==> src/rtl/uart_pkg.sv <==
// Shared UART baud-timing constants, frame config type and frame-length helper.
// Pure definitions; no latency or backpressure of its own.
package uart_pkg;

  localparam int unsigned DEFAULT_DIV = 5207;
  localparam int unsigned MIN_DIV     = 4;

  localparam logic [3:0] DATA_BITS_MIN = 4'd5;
  localparam logic [3:0] DATA_BITS_MAX = 4'd9;

  typedef enum logic {
    MODE_RX = 1'b0,
    MODE_TX = 1'b1
  } chan_mode_e;

  typedef struct packed {
    logic [3:0] data_bits;
    logic       parity_en;
    logic       stop2;
  } frame_cfg_t;

  // start + data + optional parity + one stop; TX may add a second stop bit
  function automatic logic [3:0] frame_len(input frame_cfg_t cfg, input chan_mode_e mode);
    logic [3:0] len;
    len = 4'd2 + cfg.data_bits + {3'b000, cfg.parity_en};
    if (mode == MODE_TX) begin
      len = len + {3'b000, cfg.stop2};
    end
    return len;
  endfunction

endpackage

==> src/rtl/uart_bps_gen_if.sv <==
// Control/status bundle between the UART shift logic, register path and bit-timing generator.
// Strobes are one-cycle pulses; there is no backpressure on any signal.
interface uart_bps_gen_if #(
  parameter int DIV_W = 16,
  parameter int CNT_W = 4
);

  logic [DIV_W-1:0] div_cfg;
  logic             div_load;
  logic [3:0]       data_bits;
  logic             parity_en;
  logic             stop2;
  logic             rx_flag;
  logic             tx_flag;

  logic             rx_bit_flag;
  logic [CNT_W-1:0] rx_bit_cnt;
  logic             rx_frame_done;
  logic             tx_bit_flag;
  logic [CNT_W-1:0] tx_bit_cnt;
  logic             tx_frame_done;
  logic             div_pending;
  logic             cfg_err;

  modport master (
    output div_cfg, div_load, data_bits, parity_en, stop2, rx_flag, tx_flag,
    input  rx_bit_flag, rx_bit_cnt, rx_frame_done,
    input  tx_bit_flag, tx_bit_cnt, tx_frame_done,
    input  div_pending, cfg_err
  );

  modport slave (
    input  div_cfg, div_load, data_bits, parity_en, stop2, rx_flag, tx_flag,
    output rx_bit_flag, rx_bit_cnt, rx_frame_done,
    output tx_bit_flag, tx_bit_cnt, tx_frame_done,
    output div_pending, cfg_err
  );

endinterface

==> src/rtl/uart_bit_timer.sv <==
// Per-channel baud counter, bit strobe, bit index and frame-done; RX strobes mid-bit, TX at bit start.
// Strobe one cycle after the counter hit (RX: half+1 after flag rise, TX: 1); no backpressure.
module uart_bit_timer
  import uart_pkg::*;
#(
  parameter int         DIV_W = 16,
  parameter int         CNT_W = 4,
  parameter chan_mode_e MODE  = MODE_RX
) (
  input  logic             clk_i,
  input  logic             rst_i,
  input  logic             flag_i,
  input  logic [DIV_W-1:0] div_act_i,
  input  frame_cfg_t       cfg_i,
  output logic             bit_flag_o,
  output logic [CNT_W-1:0] bit_cnt_o,
  output logic             frame_done_o
);

  logic             flag_q;
  logic [3:0]       len_q, len_d;
  logic [DIV_W-1:0] cnt_q, cnt_d;
  logic [CNT_W-1:0] bit_cnt_q, bit_cnt_d;
  logic             strobe_q, strobe_d;
  logic             done_q, done_d;
  logic [DIV_W-1:0] half;
  logic [CNT_W-1:0] last_idx_q, last_idx_d;
  logic             hit;

  always_comb begin
    // frame shape is frozen on the first cycle the flag is seen high
    len_d = len_q;
    if (flag_i && !flag_q) begin
      len_d = frame_len(cfg_i, MODE);
    end
    last_idx_d = CNT_W'(len_d) - CNT_W'(1);
    last_idx_q = CNT_W'(len_q) - CNT_W'(1);

    half     = div_act_i >> 1;
    hit      = (MODE == MODE_RX) ? (cnt_q == half) : (cnt_q == '0);
    strobe_d = flag_i && hit;
    done_d   = strobe_d && (bit_cnt_q == last_idx_d);

    cnt_d = '0;
    if (flag_i && (cnt_q != div_act_i - DIV_W'(1))) begin
      cnt_d = cnt_q + DIV_W'(1);
    end

    bit_cnt_d = bit_cnt_q;
    if (!flag_i) begin
      bit_cnt_d = '0;
    end else if (strobe_q) begin
      bit_cnt_d = (bit_cnt_q == last_idx_q) ? '0 : bit_cnt_q + CNT_W'(1);
    end
  end

  always_ff @(posedge clk_i or posedge rst_i) begin
    if (rst_i) begin
      flag_q    <= 1'b0;
      len_q     <= '0;
      cnt_q     <= '0;
      bit_cnt_q <= '0;
      strobe_q  <= 1'b0;
      done_q    <= 1'b0;
    end else begin
      flag_q    <= flag_i;
      len_q     <= len_d;
      cnt_q     <= cnt_d;
      bit_cnt_q <= bit_cnt_d;
      strobe_q  <= strobe_d;
      done_q    <= done_d;
    end
  end

  assign bit_flag_o   = strobe_q;
  assign bit_cnt_o    = bit_cnt_q;
  assign frame_done_o = done_q;

endmodule

==> src/rtl/uart_bps_gen.sv <==
// UART RX/TX bit-timing generator with a runtime divisor applied only between frames.
// cfg_err and div_pending update one cycle after div_load; no backpressure.
module uart_bps_gen
  import uart_pkg::*;
#(
  parameter int          DIV_W       = 16,
  parameter int unsigned DEFAULT_DIV = uart_pkg::DEFAULT_DIV,
  parameter int          CNT_W       = 4
) (
  input logic           sclk_i,
  input logic           rst_i,
  uart_bps_gen_if.slave bps_if
);

  logic [DIV_W-1:0] div_act_q, div_act_d;
  logic [DIV_W-1:0] shadow_q, shadow_d;
  logic             pending_q, pending_d;
  logic             cfg_err_q, cfg_err_d;
  logic             cfg_bad, accept, idle;
  frame_cfg_t       cfg;

  always_comb begin
    cfg.data_bits = bps_if.data_bits;
    cfg.parity_en = bps_if.parity_en;
    cfg.stop2     = bps_if.stop2;

    cfg_bad = (bps_if.div_cfg < DIV_W'(MIN_DIV)) ||
              (bps_if.data_bits < DATA_BITS_MIN) ||
              (bps_if.data_bits > DATA_BITS_MAX);
    accept    = bps_if.div_load && !cfg_bad;
    cfg_err_d = bps_if.div_load && cfg_bad;
    idle      = !bps_if.rx_flag && !bps_if.tx_flag;

    shadow_d  = accept ? bps_if.div_cfg : shadow_q;
    pending_d = pending_q;
    div_act_d = div_act_q;
    // a load on an idle edge bypasses the shadow so pending never shows
    if (idle) begin
      pending_d = 1'b0;
      if (accept) begin
        div_act_d = bps_if.div_cfg;
      end else if (pending_q) begin
        div_act_d = shadow_q;
      end
    end else if (accept) begin
      pending_d = 1'b1;
    end
  end

  always_ff @(posedge sclk_i or posedge rst_i) begin
    if (rst_i) begin
      div_act_q <= DIV_W'(DEFAULT_DIV);
      shadow_q  <= '0;
      pending_q <= 1'b0;
      cfg_err_q <= 1'b0;
    end else begin
      div_act_q <= div_act_d;
      shadow_q  <= shadow_d;
      pending_q <= pending_d;
      cfg_err_q <= cfg_err_d;
    end
  end

  assign bps_if.div_pending = pending_q;
  assign bps_if.cfg_err     = cfg_err_q;

  uart_bit_timer #(
    .DIV_W (DIV_W),
    .CNT_W (CNT_W),
    .MODE  (MODE_RX)
  ) u_rx_timer (
    .clk_i        (sclk_i),
    .rst_i        (rst_i),
    .flag_i       (bps_if.rx_flag),
    .div_act_i    (div_act_q),
    .cfg_i        (cfg),
    .bit_flag_o   (bps_if.rx_bit_flag),
    .bit_cnt_o    (bps_if.rx_bit_cnt),
    .frame_done_o (bps_if.rx_frame_done)
  );

  uart_bit_timer #(
    .DIV_W (DIV_W),
    .CNT_W (CNT_W),
    .MODE  (MODE_TX)
  ) u_tx_timer (
    .clk_i        (sclk_i),
    .rst_i        (rst_i),
    .flag_i       (bps_if.tx_flag),
    .div_act_i    (div_act_q),
    .cfg_i        (cfg),
    .bit_flag_o   (bps_if.tx_bit_flag),
    .bit_cnt_o    (bps_if.tx_bit_cnt),
    .frame_done_o (bps_if.tx_frame_done)
  );

endmodule

==> src/flat_wrapper.sv <==
// flat-port wrapper written by rule: the top's interface ports become plain ports
module uart_bps_gen_flat import uart_pkg::*;
#(
  parameter int          DIV_W       = 16,
  parameter int unsigned DEFAULT_DIV = uart_pkg::DEFAULT_DIV,
  parameter int          CNT_W       = 4
)
  (sclk_i, rst_i, bps_if_div_cfg, bps_if_div_load, bps_if_data_bits, bps_if_parity_en, bps_if_stop2, bps_if_rx_flag, bps_if_tx_flag, bps_if_rx_bit_flag, bps_if_rx_bit_cnt, bps_if_rx_frame_done, bps_if_tx_bit_flag, bps_if_tx_bit_cnt, bps_if_tx_frame_done, bps_if_div_pending, bps_if_cfg_err);
  uart_bps_gen_if #(.DIV_W(DIV_W), .CNT_W(CNT_W)) bps_if_i ();
  input logic sclk_i;
  input logic rst_i;
  input wire logic [$bits(bps_if_i.div_cfg)-1:0] bps_if_div_cfg;
  input wire logic [$bits(bps_if_i.div_load)-1:0] bps_if_div_load;
  input wire logic [$bits(bps_if_i.data_bits)-1:0] bps_if_data_bits;
  input wire logic [$bits(bps_if_i.parity_en)-1:0] bps_if_parity_en;
  input wire logic [$bits(bps_if_i.stop2)-1:0] bps_if_stop2;
  input wire logic [$bits(bps_if_i.rx_flag)-1:0] bps_if_rx_flag;
  input wire logic [$bits(bps_if_i.tx_flag)-1:0] bps_if_tx_flag;
  output wire logic [$bits(bps_if_i.rx_bit_flag)-1:0] bps_if_rx_bit_flag;
  output wire logic [$bits(bps_if_i.rx_bit_cnt)-1:0] bps_if_rx_bit_cnt;
  output wire logic [$bits(bps_if_i.rx_frame_done)-1:0] bps_if_rx_frame_done;
  output wire logic [$bits(bps_if_i.tx_bit_flag)-1:0] bps_if_tx_bit_flag;
  output wire logic [$bits(bps_if_i.tx_bit_cnt)-1:0] bps_if_tx_bit_cnt;
  output wire logic [$bits(bps_if_i.tx_frame_done)-1:0] bps_if_tx_frame_done;
  output wire logic [$bits(bps_if_i.div_pending)-1:0] bps_if_div_pending;
  output wire logic [$bits(bps_if_i.cfg_err)-1:0] bps_if_cfg_err;
  assign bps_if_i.div_cfg = bps_if_div_cfg;
  assign bps_if_i.div_load = bps_if_div_load;
  assign bps_if_i.data_bits = bps_if_data_bits;
  assign bps_if_i.parity_en = bps_if_parity_en;
  assign bps_if_i.stop2 = bps_if_stop2;
  assign bps_if_i.rx_flag = bps_if_rx_flag;
  assign bps_if_i.tx_flag = bps_if_tx_flag;
  assign bps_if_rx_bit_flag = bps_if_i.rx_bit_flag;
  assign bps_if_rx_bit_cnt = bps_if_i.rx_bit_cnt;
  assign bps_if_rx_frame_done = bps_if_i.rx_frame_done;
  assign bps_if_tx_bit_flag = bps_if_i.tx_bit_flag;
  assign bps_if_tx_bit_cnt = bps_if_i.tx_bit_cnt;
  assign bps_if_tx_frame_done = bps_if_i.tx_frame_done;
  assign bps_if_div_pending = bps_if_i.div_pending;
  assign bps_if_cfg_err = bps_if_i.cfg_err;
  uart_bps_gen #(.DIV_W(DIV_W), .DEFAULT_DIV(DEFAULT_DIV), .CNT_W(CNT_W)) u_core (.sclk_i(sclk_i), .rst_i(rst_i), .bps_if(bps_if_i));
endmodule
==> config.mk <==
export PLATFORM = asap7
export DESIGN_NAME = uart_bps_gen_flat
export DESIGN_NICKNAME = d
export VERILOG_FILES = /design/src/rtl/uart_pkg.sv /design/src/rtl/uart_bps_gen_if.sv /design/src/rtl/uart_bit_timer.sv /design/src/rtl/uart_bps_gen.sv /design/src/flat_wrapper.sv
export SDC_FILE = /design/constraint.sdc
export NUM_CORES = 1
export LEC_CHECK = 0
export BUFFER_PORTS_ARGS = -buffer_cell BUFx2_ASAP7_75t_R
export CAP_MARGIN = 20
export CORE_MARGIN = 1
export CORE_UTILIZATION = 53
export CORNER = WC
export CTS_CLUSTER_SIZE = 25
export DETAILED_ROUTE_END_ITERATION = 8
export PLACE_DENSITY = 0.75
export SYNTH_ARGS = -nofsm -noshare
export SYNTH_HDL_FRONTEND = slang
export SYNTH_SLANG_ARGS = --single-unit
==> constraint.sdc <==
# times in ps, capacitances in fF
create_clock -name sclk_i -period 780 [get_ports sclk_i]
set_input_delay 117 -clock sclk_i [delete_from_list [all_inputs] [get_ports sclk_i]]
set_output_delay 117 -clock sclk_i [all_outputs]
set_load 5 [all_outputs]
; Word level (Yosys, flattened, before mapping)
; Index checks and enable logic that the tools add are counted.
[op_classes]
n_reduce_logical = 22
add_sub_neg = 12
n_eq_ne = 9
n_mux = 14
n_lt_le_gt_ge = 3
[ops]
columns = cell, n
row1 = $mux 16, 4
row2 = $add 16x1->16 const B, 2
row3 = $mux 4, 8
row4 = $ne 16x16->1, 2
row5 = $eq 16x15->1, 1
row6 = $eq 4x4->1, 4
row7 = $logic_not 16->1, 1
row8 = $lt 16x3->1 const B, 1
row9 = $sub 16x1->16 const B, 1
row10 = $sub 4x1->4 const B, 4
row11 = $logic_and 1x1->1, 11
row12 = $add 4x1->4, 2
row13 = $add 4x1->4 const B, 2
row14 = $logic_not 1->1, 5
row15 = $add 2x4->4 const A, 1
row16 = $gt 4x4->1 const B, 1
row17 = $lt 4x3->1 const B, 1
row18 = $ne 2x1->1 const B, 2
row19 = $reduce_bool 2->1, 2
row20 = $logic_or 1x1->1, 2
row21 = $mux 1, 2
row22 = $reduce_and 2->1, 1
[totals]
in_bits = 27
wordCells = 76
ff_bits = 88
output_inout_bits = 14

; Logic depth before layout (Yosys ltp)
; Gate-level depths: netlist of the first run.
[logic_depth]
depth_word = 7
ltp_mapped = 10
depth_no_buf = 8

; Modules after synthesis
; Synthesis of the first run repeated with hierarchy kept, for this count alone.
[unflattened]
cells_unflattened = 624
hier_area_um2 = 89.011
[modules_own_cells]
columns = module, instances, cells_per_inst, seq_area_each_um2, area_each_um2
row1 = uart_bit_timer (u_core.u_rx_timer), 1, 231, 10.235, 33.563
row2 = uart_bit_timer (u_core.u_tx_timer), 1, 213, 10.235, 29.933
row3 = uart_bps_gen, 1, 180, 12.889, 25.515

; Least setup slack after synthesis of the first run
; No wires, ideal clock.
[synth_timing]
path_type = register to register
startpoint = register u_core.u_rx_timer.cnt_q[1]
endpoint = register u_core.u_rx_timer.cnt_q[15]
stages_incl_launch_ff = 8
n_path_buf = 0
required_time_ps = 744.9
setup_ps = 35.1
synth_period_minus_slack_ps = 622.1
setup_slack_ps = 157.9
t_arrival_ps = 587.1
path_cell_list = DFFASRHQNx1 -> OR4x1 -> OR5x1 -> OR4x1 -> OR3x1 -> OR3x1 -> XOR2x2 -> AND3x2
[synth_via]
elab_chain_len = 3
word_cells_on_any_way = 4
classes_between = add/sub (1) / eq/ne (1) / mux (1) / reduce/logical (1)
[synth_lines]
columns = element, line
row1 = start: declaration, uart_bit_timer.sv:22  ; logic [DIV_W-1:0] cnt_q, cnt_d;
row2 = start signal: assignment, uart_bit_timer.sv:68  ; cnt_q <= cnt_d;
row3 = branches (longest 2 deep; another with $add 16x1->16), --
row4 = $mux 16 (*), uart_bit_timer.sv:45  ; if (flag_i && (cnt_q != div_act_i - DIV_W'(1))) begin
row5 = named net u_core.u_rx_timer.cnt_d[15], uart_bit_timer.sv:22
; Mark *: on every way through the listed nets, which the timed path passes.
; A chain may end at the register's enable or synchronous reset.

; Worst setup path after layout of the first run
[layout_timing]
startpoint = register u_core.u_rx_timer.cnt_q[0]
endpoint = register u_core.u_rx_timer.cnt_q[15]
; Same word-level chain as after synthesis.

==> metrics.md, run 1 <==
| Metric | Value |
|---|---|
| Final Skew | `7.33 ps` |
| Post-CTS sizing | `0` |
| Post-route cell area | `93.8 µm²` |
| Fmax | `1510 MHz` |
| Hold Path Class | `input pin to register` |
| Global-route wire length before repair | `between 2000 and 2500 µm` |
| DRC | `0` |
| Nets | `714` |
| Post-layout util | `around 60%` |
| Crit share post-route | `between 80% and 90%` |
| Status | `completed` |
| WP data arrival | `between 700 and 800 ps` |
| ANT nets after route | `0` |
| Post-Syn Area per Cell | `between 0.1 and 0.15 µm²` |
| M4 WL | `roughly 130 µm` |
| Vias post-DR | `between 5000 and 6000` |
| Clock-pin slew on the worst setup and hold paths | `about 43 ps` |
| Synth async-reset ratio | `between 90% and 100%` |
| Startpoint types | `register` |
| Final Non-Filler Cells | `between 700 and 800` |
| Area leader, netlist | `DFFASRHQNx1` |
| Yosys reg bits | `88` |
| RePlAce Congestion | `between 0.5 and 0.6` |
| Area contributors post-synth | `DFFASRHQNx1 40%, XNOR2x2 10%, OA21x2 5.9%, NAND2x1 5.3%, XOR2x2 4.2%` |
| Detailed Route Iter0 Violations | `143` |
| Die area | `~210 µm²` |
| Fin. Hold Viols | `0` |
| FF+latch area | `around 33 µm²` |
| Die Y | `roughly 15 µm` |
| Top cell type's share of synthesized area | `around two fifths` |
| Number of global-route vias before repair | `about 5000` |
| Worst-margin pin slew | `between 200 and 250 ps` |
| Cell Area, Synth | `84.4 µm²` |
| Skew-Pair Late Insertion Delay | `approximately 100 ps` |
| WP data required | `849 ps` |
| HPWL after DPL | `about 1100 µm` |
| Placed Area | `between 90 and 100 µm²` |
| Relative slew slack | `22.3%` |
| M3 routed WL | `~760 µm` |
| Die width | `14.6 µm` |
| Critical path class | `register to register` |
| Leakage | `between 900 and 1000 nW` |
| Initial Util | `54.0%` |
| Max Root-Sink Buffers | `2` |
| CTS Hold Bufs | `0` |
| Tmin final | `approximately 660 ps` |
| Pwr Density | `around 2900 nW/µm²` |
| Post-CTS Setup Bufs | `0` |
| Final setup vio count | `0` |
| Area growth from synthesis to layout | `11.2%` |
| CTS tree | `built` |
| Drt wl/cell | `between 1.5 and 2 µm` |
| Multi-input gate area | `between 40 and 50 µm²` |
| Commonest cells after routing, fill and taps aside | `88 x DFFASRHQNx1, 88 x TIEHIx1, 54 x XNOR2x2` |
| H-tree levels | `3` |
| Fin. max-slew vios | `0` |
| First drt pass iteration count | `4` |
| Final setup TNS | `0 ps` |
| Rows | `between 40 and 50` |
| Clock sinks | `between 80 and 90` |
| DRT Wirelength | `between 1500 and 2000 µm` |
| Crit path max fanout | `8` |
| CP endpoint kind | `register` |
| Num CTS Buffers | `9` |
| Gate Count Post-Synth | `574` |
| Cell variety after synth | `39` |
| Fillers | `803` |
| Input/output buffers | `40` |
| Largest net degree at the start of global routing | `62` |
| Placed instance count | `~770` |
| Ys Warns | `1` |
| Ports | `41` |
| Max cap viols | `0` |
| Clock root cell | `BUFx4` |
| Worst IR drop on VDD | `about 0.0011 V` |
| Core ar. | `roughly 160 µm²` |
| Gr usage total | `8.80%` |
| Top FF cell, synth | `DFFASRHQNx1` |
| Post-Place Setup Slack | `roughly 130 ps` |
| Overflow after GRT | `0` |
| RSZ-0062 raised after global routing | `no` |
| Inserted Diodes | `0` |
| Setup slack after layout | `approximately 120 ps` |
| WL M2 | `about 600 µm` |
| Fraction of layout cells with a size suffix above 1 | `37.1%` |
| Sequential share of the synthesized area | `around two fifths` |
| Vias per cell | `7.11` |
[area by class of cell]
type                       count  share of cell area [%]
tap                           92                    2.86
inverter                      38                    1.82
clock inverter                 6                    1.09
tie                           88                    4.10
clock buffer                  10                    1.20
timing repair buffer          52                    4.04
multi-input combinational    410                    49.3
sequential                    88                    35.6
[layer usage]
metal / GRT usage, % / part of all wire, % / vias to the layer above
M1: - / - / 2120
M4: 2.18 / 8.8 / 31
M6: 0 / 0 / 0
M5: 2.46 / 2.4 / 0
M3: 17.9 / 50 / 284
M2: 20.5 / 38 / 3141
M7: 0 / 0 / -
[critical path, cell delays in order (launching register included)]
cell         delay [ps]
DFFASRHQNx1         141
OR4x1                91
OR5x1               104
OR4x1                83
OR3x1                67
OR3x1                57
XOR2x2               53
AND3x2               40
[cell usage after synthesis, drive strengths merged (5+ instances only)]
| cell type | instances |
|---|---|
| XOR2 | 22 |
| OR2 | 5 |
| AO21 | 19 |
| AND3 | 38 |
| OA21 | 49 |
| OR3 | 17 |
| OAI21 | 17 |
| AND5 | 8 |
| AOI21 | 9 |
| AND4 | 22 |
| AND2 | 32 |
| NOR2 | 11 |
| XNOR2 | 54 |
| OR4 | 20 |
| OA211 | 6 |
| NAND2 | 51 |
| NOR3 | 6 |
| DFFASRHQN | 88 |
| BUF | 37 |
| INV | 38 |
[flip-flops by register name, indices dropped and copies added, names as in the netlist, 4 cells and up]
signal / count
u_core.u_rx_timer.bit_cnt_o: 4
u_core.u_tx_timer.cnt_q: 16
u_core.u_tx_timer.len_q: 4
u_core.u_tx_timer.bit_cnt_o: 4
u_core.div_act_q: 16
u_core.u_rx_timer.cnt_q: 16
u_core.u_rx_timer.len_q: 4
u_core.shadow_q: 16
[cell families after synthesis]
kind of cell	synth area share (%)
AO/OA/AOI/OAI	15.6
XOR/XNOR	14.4
adder cells (fa/ha/maj)	0.156
buffers and inverters	5.60
flip-flops	39.5
other	0.0518
AND/OR/NAND/NOR	24.6
[report_power, final]
group / total [mW] / switching, mW / internal [mW]
clock network: 0.0629 / 0.0384 / 0.0245
registers: 0.109 / 0.0153 / 0.0938
logic: 0.102 / 0.0456 / 0.0562
total: 0.275 / 0.0993 / 0.174
[path summary, 6_finish.rpt]
path                                             endpoint                  startpoint  depth (start not counted)  slack [ps]
max in group asynchronous      u_core.u_rx_timer.cnt_q[6]                       rst_i                          3         540
setup / recovery              u_core.u_rx_timer.cnt_q[15]  u_core.u_rx_timer.cnt_q[0]                          7         116
hold / removal                      u_core.bps_if.cfg_err             bps_if_div_load                          3          41
setup reg to reg              u_core.u_rx_timer.cnt_q[15]  u_core.u_rx_timer.cnt_q[0]                          7         116
hold reg to reg                        u_core.shadow_q[6]          u_core.shadow_q[6]                          2          98
min in group asynchronous  u_core.u_tx_timer.bit_cnt_o[2]                       rst_i                          2          55
[stage by stage]
step                hold WS, ps  total power, mW
global route               34.8            0.284
global placement           98.4            0.211
detailed placement         97.8            0.213
finish                     41.4            0.275
CTS                        39.2            0.275
floorplan                  95.6            0.204
Note: power is estimated with default switching activity, not from simulation.
==> run 2, diff against run 1 <==
--- a/config.mk
+++ b/config.mk
@@ -5,6 +5,7 @@
 export SDC_FILE = /design/constraint.sdc
 export NUM_CORES = 1
 export LEC_CHECK = 0
+export ABC_AREA = 1
 export BUFFER_PORTS_ARGS = -buffer_cell BUFx2_ASAP7_75t_R
 export CAP_MARGIN = 20
 export CORE_MARGIN = 1
==> run 2 against run 1 <==
  * Wire length is 10% higher
  * Combinational power grew 74%
  * Clock skew shrank 0.15 ps
  * Utilization decreased by 0.94 points
  * Maximum frequency grew 6.1%
  * Global-route usage about the same
==> metrics.md, run 2 <==
| Metric | Value |
|---|---|
| Status | `completed` |
| Crit path top cell by count | `NOR2x1` |
| Number of global-route vias before repair | `5875 (+15%)` |
| DRC | `0 (unchanged)` |
| R2R cell count | `12 (+5)` |
| HPWL after DPL | `1350 µm (+18%)` |
| Synth async-reset ratio | `100% (unchanged)` |
| Post-Syn Area per Cell | `0.131 µm² (-11%)` |
| Top cells by count, synth | `127 x INVx1, 110 x NAND2x1, 88 x DFFASRHQNx1, 86 x NOR2x1, 58 x OAI21x1` |
| Vias per cell | `6.39 (-10%)` |
| H-tree levels | `3 (unchanged)` |
| Clock-pin slew on the worst setup and hold paths | `39 ps (-4 ps)` |
| First drt pass iteration count | `3 (-1)` |
| CTS Hold Bufs | `0 (unchanged)` |
| Startpoint types | `register` |
| Gr usage total | `8.83% (+0.022 points)` |
| Max Root-Sink Buffers | `2 (unchanged)` |
| Setup slack after layout | `154 ps (+38.2 ps)` |
| Hold path cells | `1 (-2)` |
| Top FF cell, synth | `DFFASRHQNx1` |
| Slowest cell on the critical path | `DFFASRHQNx1` |
| Initial Util | `53.9% (-0.063 points)` |
| Area growth from synthesis to layout | `9.55%` |
| WP data arrival | `689 ps (-44 ps)` |
| Final Skew | `7.18 ps (-0.150 ps)` |
| Tmin final | `626 ps (-38.2 ps)` |
| Cell Area, Synth | `99.1 µm² (+17%)` |
| Die area | `246 µm² (+15%)` |
| Die width | `15.7 µm (+7.2%)` |
| Worst-margin pin slew | `261 ps (+12.3 ps)` |
| Fraction of layout cells with a size suffix above 1 | `23.3% (-14 points)` |
| Global-route wire length before repair | `2800 µm (+15%)` |
| Worst reg2reg startpoint | `u_core.div_act_q[0]` |
| Fin. Hold Viols | `0 (unchanged)` |
| Area contributors post-synth | `DFFASRHQNx1 34%, NAND2x1 9.7%, XOR2x2 9.1%, NOR2x1 7.6%, OAI21x1 6.8%` |
| Input/output buffers | `40 (unchanged)` |
| Hold Path Class | `input pin to register` |
| Critical path class | `register to register` |
| Ys Warns | `1 (unchanged)` |
| CP endpoint | `u_core.u_tx_timer.cnt_q[3]` |
| CTS tree | `built` |
| Rows | `50 (+8.7%)` |
| Final setup vio count | `0 (unchanged)` |
| Core ar. | `184 µm² (+18%)` |
| RSZ-0062 raised after global routing | `no` |
| Worst IR drop on VDD | `0.00132 V (+23%)` |
| DRT Wirelength | `1680 µm (+10%)` |
| Die Y | `15.7 µm (+7.2%)` |
| Most common cell after layout, fill and taps aside | `INVx1` |
| Top cell type's share of synthesized area | `33.7% (-5.9 points)` |
| Most frequent cell after synthesis | `INVx1` |
| Pwr Density | `3340 nW/µm² (+14%)` |
| Skew-Pair Late Insertion Delay | `97 ps (about the same)` |
| Crit-path cells | `NAND2x2 -> NOR2x1 -> NAND2x1 -> NOR2x1 -> OAI21x1 -> NAND2x1 -> NAND2x1 -> NOR2x1 -> NAND3x1 -> OAI21x1 -> BUFx3 -> NOR2x1` |
| Inserted Diodes | `0 (unchanged)` |
| Nets | `901 (+26%)` |
| Commonest cells after routing, fill and taps aside | `126 x INVx1, 110 x NAND2x1, 88 x DFFASRHQNx1, 88 x TIEHIx1, 86 x NOR2x1` |
| Fmax | `1600 MHz (+6.1%)` |
| Detailed Route Iter0 Violations | `90 (-37%)` |
| Post-CTS sizing | `0 (unchanged)` |
| Num CTS Buffers | `9 (unchanged)` |
| CP endpoint kind | `register` |
| Vias post-DR | `6251 (+12%)` |
| Leakage | `980 nW (+6.5%)` |
| Critical Path Max Stage Delay | `142 ps (about the same)` |
| Crit path max fanout | `16 (+8)` |
| Crit share post-route | `80.3% (-4.9 points)` |
| Yosys reg bits | `88 (unchanged)` |
| Max cap viols | `0 (unchanged)` |
| Post-CTS Setup Bufs | `0 (unchanged)` |
| Overflow after GRT | `0 (unchanged)` |
| Crit path from | `u_core.div_act_q[0]` |
| Reg2reg end | `u_core.u_tx_timer.cnt_q[3]` |
| RePlAce Congestion | `0.597 (+1.6%)` |
| Cell variety after synth | `32 (-18%)` |
| Clock sinks | `88 (unchanged)` |
| Largest net degree at the start of global routing | `65 (+4.8%)` |
| Post-Place Setup Slack | `166 ps (+40.5 ps)` |
| ANT nets after route | `0 (unchanged)` |
| Ports | `41 (unchanged)` |
| WP data required | `843 ps (-6 ps)` |
| Clock root cell | `BUFx4` |
| Drt wl/cell | `1.71 µm (-12%)` |
| Area leader, netlist | `DFFASRHQNx1` |
| Relative slew slack | `18.5% (-3.9 points)` |
| Worst R2R Setup Slack | `154 ps (+38 ps)` |
| Gate Count Post-Synth | `756 (+32%)` |
| Fin. max-slew vios | `0 (unchanged)` |
| Sequential share of the synthesized area | `33.7% (-5.9 points)` |
| Final setup TNS | `0 ps (unchanged)` |
run 2: cell types whose count changed after synthesis, sizes merged, moves of 37 or more:
cell   before  now
OAI21      17   58
XNOR2      54   16
NOR2       11  108
OA21       49   12
NAND2      51  115
INV        38  129
run 2: worst min path at each step:
stage | from | slack, ps | to
global route | bps_if_rx_flag | 30 | u_core.u_rx_timer.flag_q
finish | bps_if_tx_flag | 38 | u_core.u_tx_timer.flag_q
floorplan | bps_if_rx_flag | 98 | u_core.u_rx_timer.flag_q
detailed placement | u_core.shadow_q[6] | 106 | u_core.shadow_q[6]
global placement | u_core.shadow_q[4] | 106 | u_core.shadow_q[4]
CTS | bps_if_rx_flag | 35 | u_core.u_rx_timer.flag_q
run 2: layout make-up:
class | count | area (µm²)
Clock buffer | 13 | 1.57
Clock inverter | 3 | 0.262
Multi-Input combinational cell | 510 | 57.3
Sequential cell | 88 | 33.4
Tie cell | 88 | 3.85
Fill cell | 1029 | 75.2
Inverter | 129 | 5.74
Tap cell | 100 | 2.92
Timing Repair Buffer | 48 | 3.51
run 2: routing by layer:
| layer | wire length (µm) | share of wire (%) | vias up | global-route usage [%] |
|---|---|---|---|---|
| M1 | - | - | 2480 | - |
| M3 | 865 | 52 | 261 | 18.3 |
| M2 | 645 | 38 | 3474 | 20.1 |
| M7 | 0 | 0 | - | 0 |
| M4 | 122 | 7.3 | 36 | 1.96 |
| M5 | 42 | 2.5 | 0 | 2.59 |
| M6 | 0 | 0 | 0 | 0 |
run 2: power breakdown:
group	switching, mW	internal (mW)
logic	0.101	0.0752
registers	0.0222	0.0968
clock network	0.0355	0.0305
total	0.159	0.203
run 2: kinds of logic (layout without fill, tap and decap cells):
| group | after synthesis | after routing | synth area share, % |
|---|---|---|---|
| and+or+nand+nor | 313 | 313 | 31.9 |
| buffers and inverters | 157 | 193 | 8.43 |
| AOI/OAI and AO/OA | 125 | 125 | 14.3 |
| DFF | 88 | 88 | 33.7 |
| xor gates and xnor gates | 72 | 72 | 11.7 |
| other | 1 | 88 | 0.0442 |
run 2: worst max-delay path: cells and delay by family, from the launching register on:
family,cells,cell delay (ps)
AND/OR/NAND/NOR,9,325
buffers and inverters,1,73
AO/OA/AOI/OAI,2,44
flip-flops,1,142
run 2: through the flow:
| stage | hold WS, ps | instances | power, mW | instance area (µm²) | util [%] |
|---|---|---|---|---|---|
| after detailed placement | 106 | 963 | 0.298 | 107 | 58.1 |
| after CTS | 34.8 | 979 | 0.363 | 109 | 59.1 |
| after floorplan | 98.1 | 843 | 0.284 | 103 | - |
| after global placement | 106 | 963 | 0.297 | 107 | 58.1 |
| after global routing | 30.0 | 979 | 0.377 | 109 | 59.1 |
| final | 37.6 | 979 | 0.362 | 109 | 59.1 |
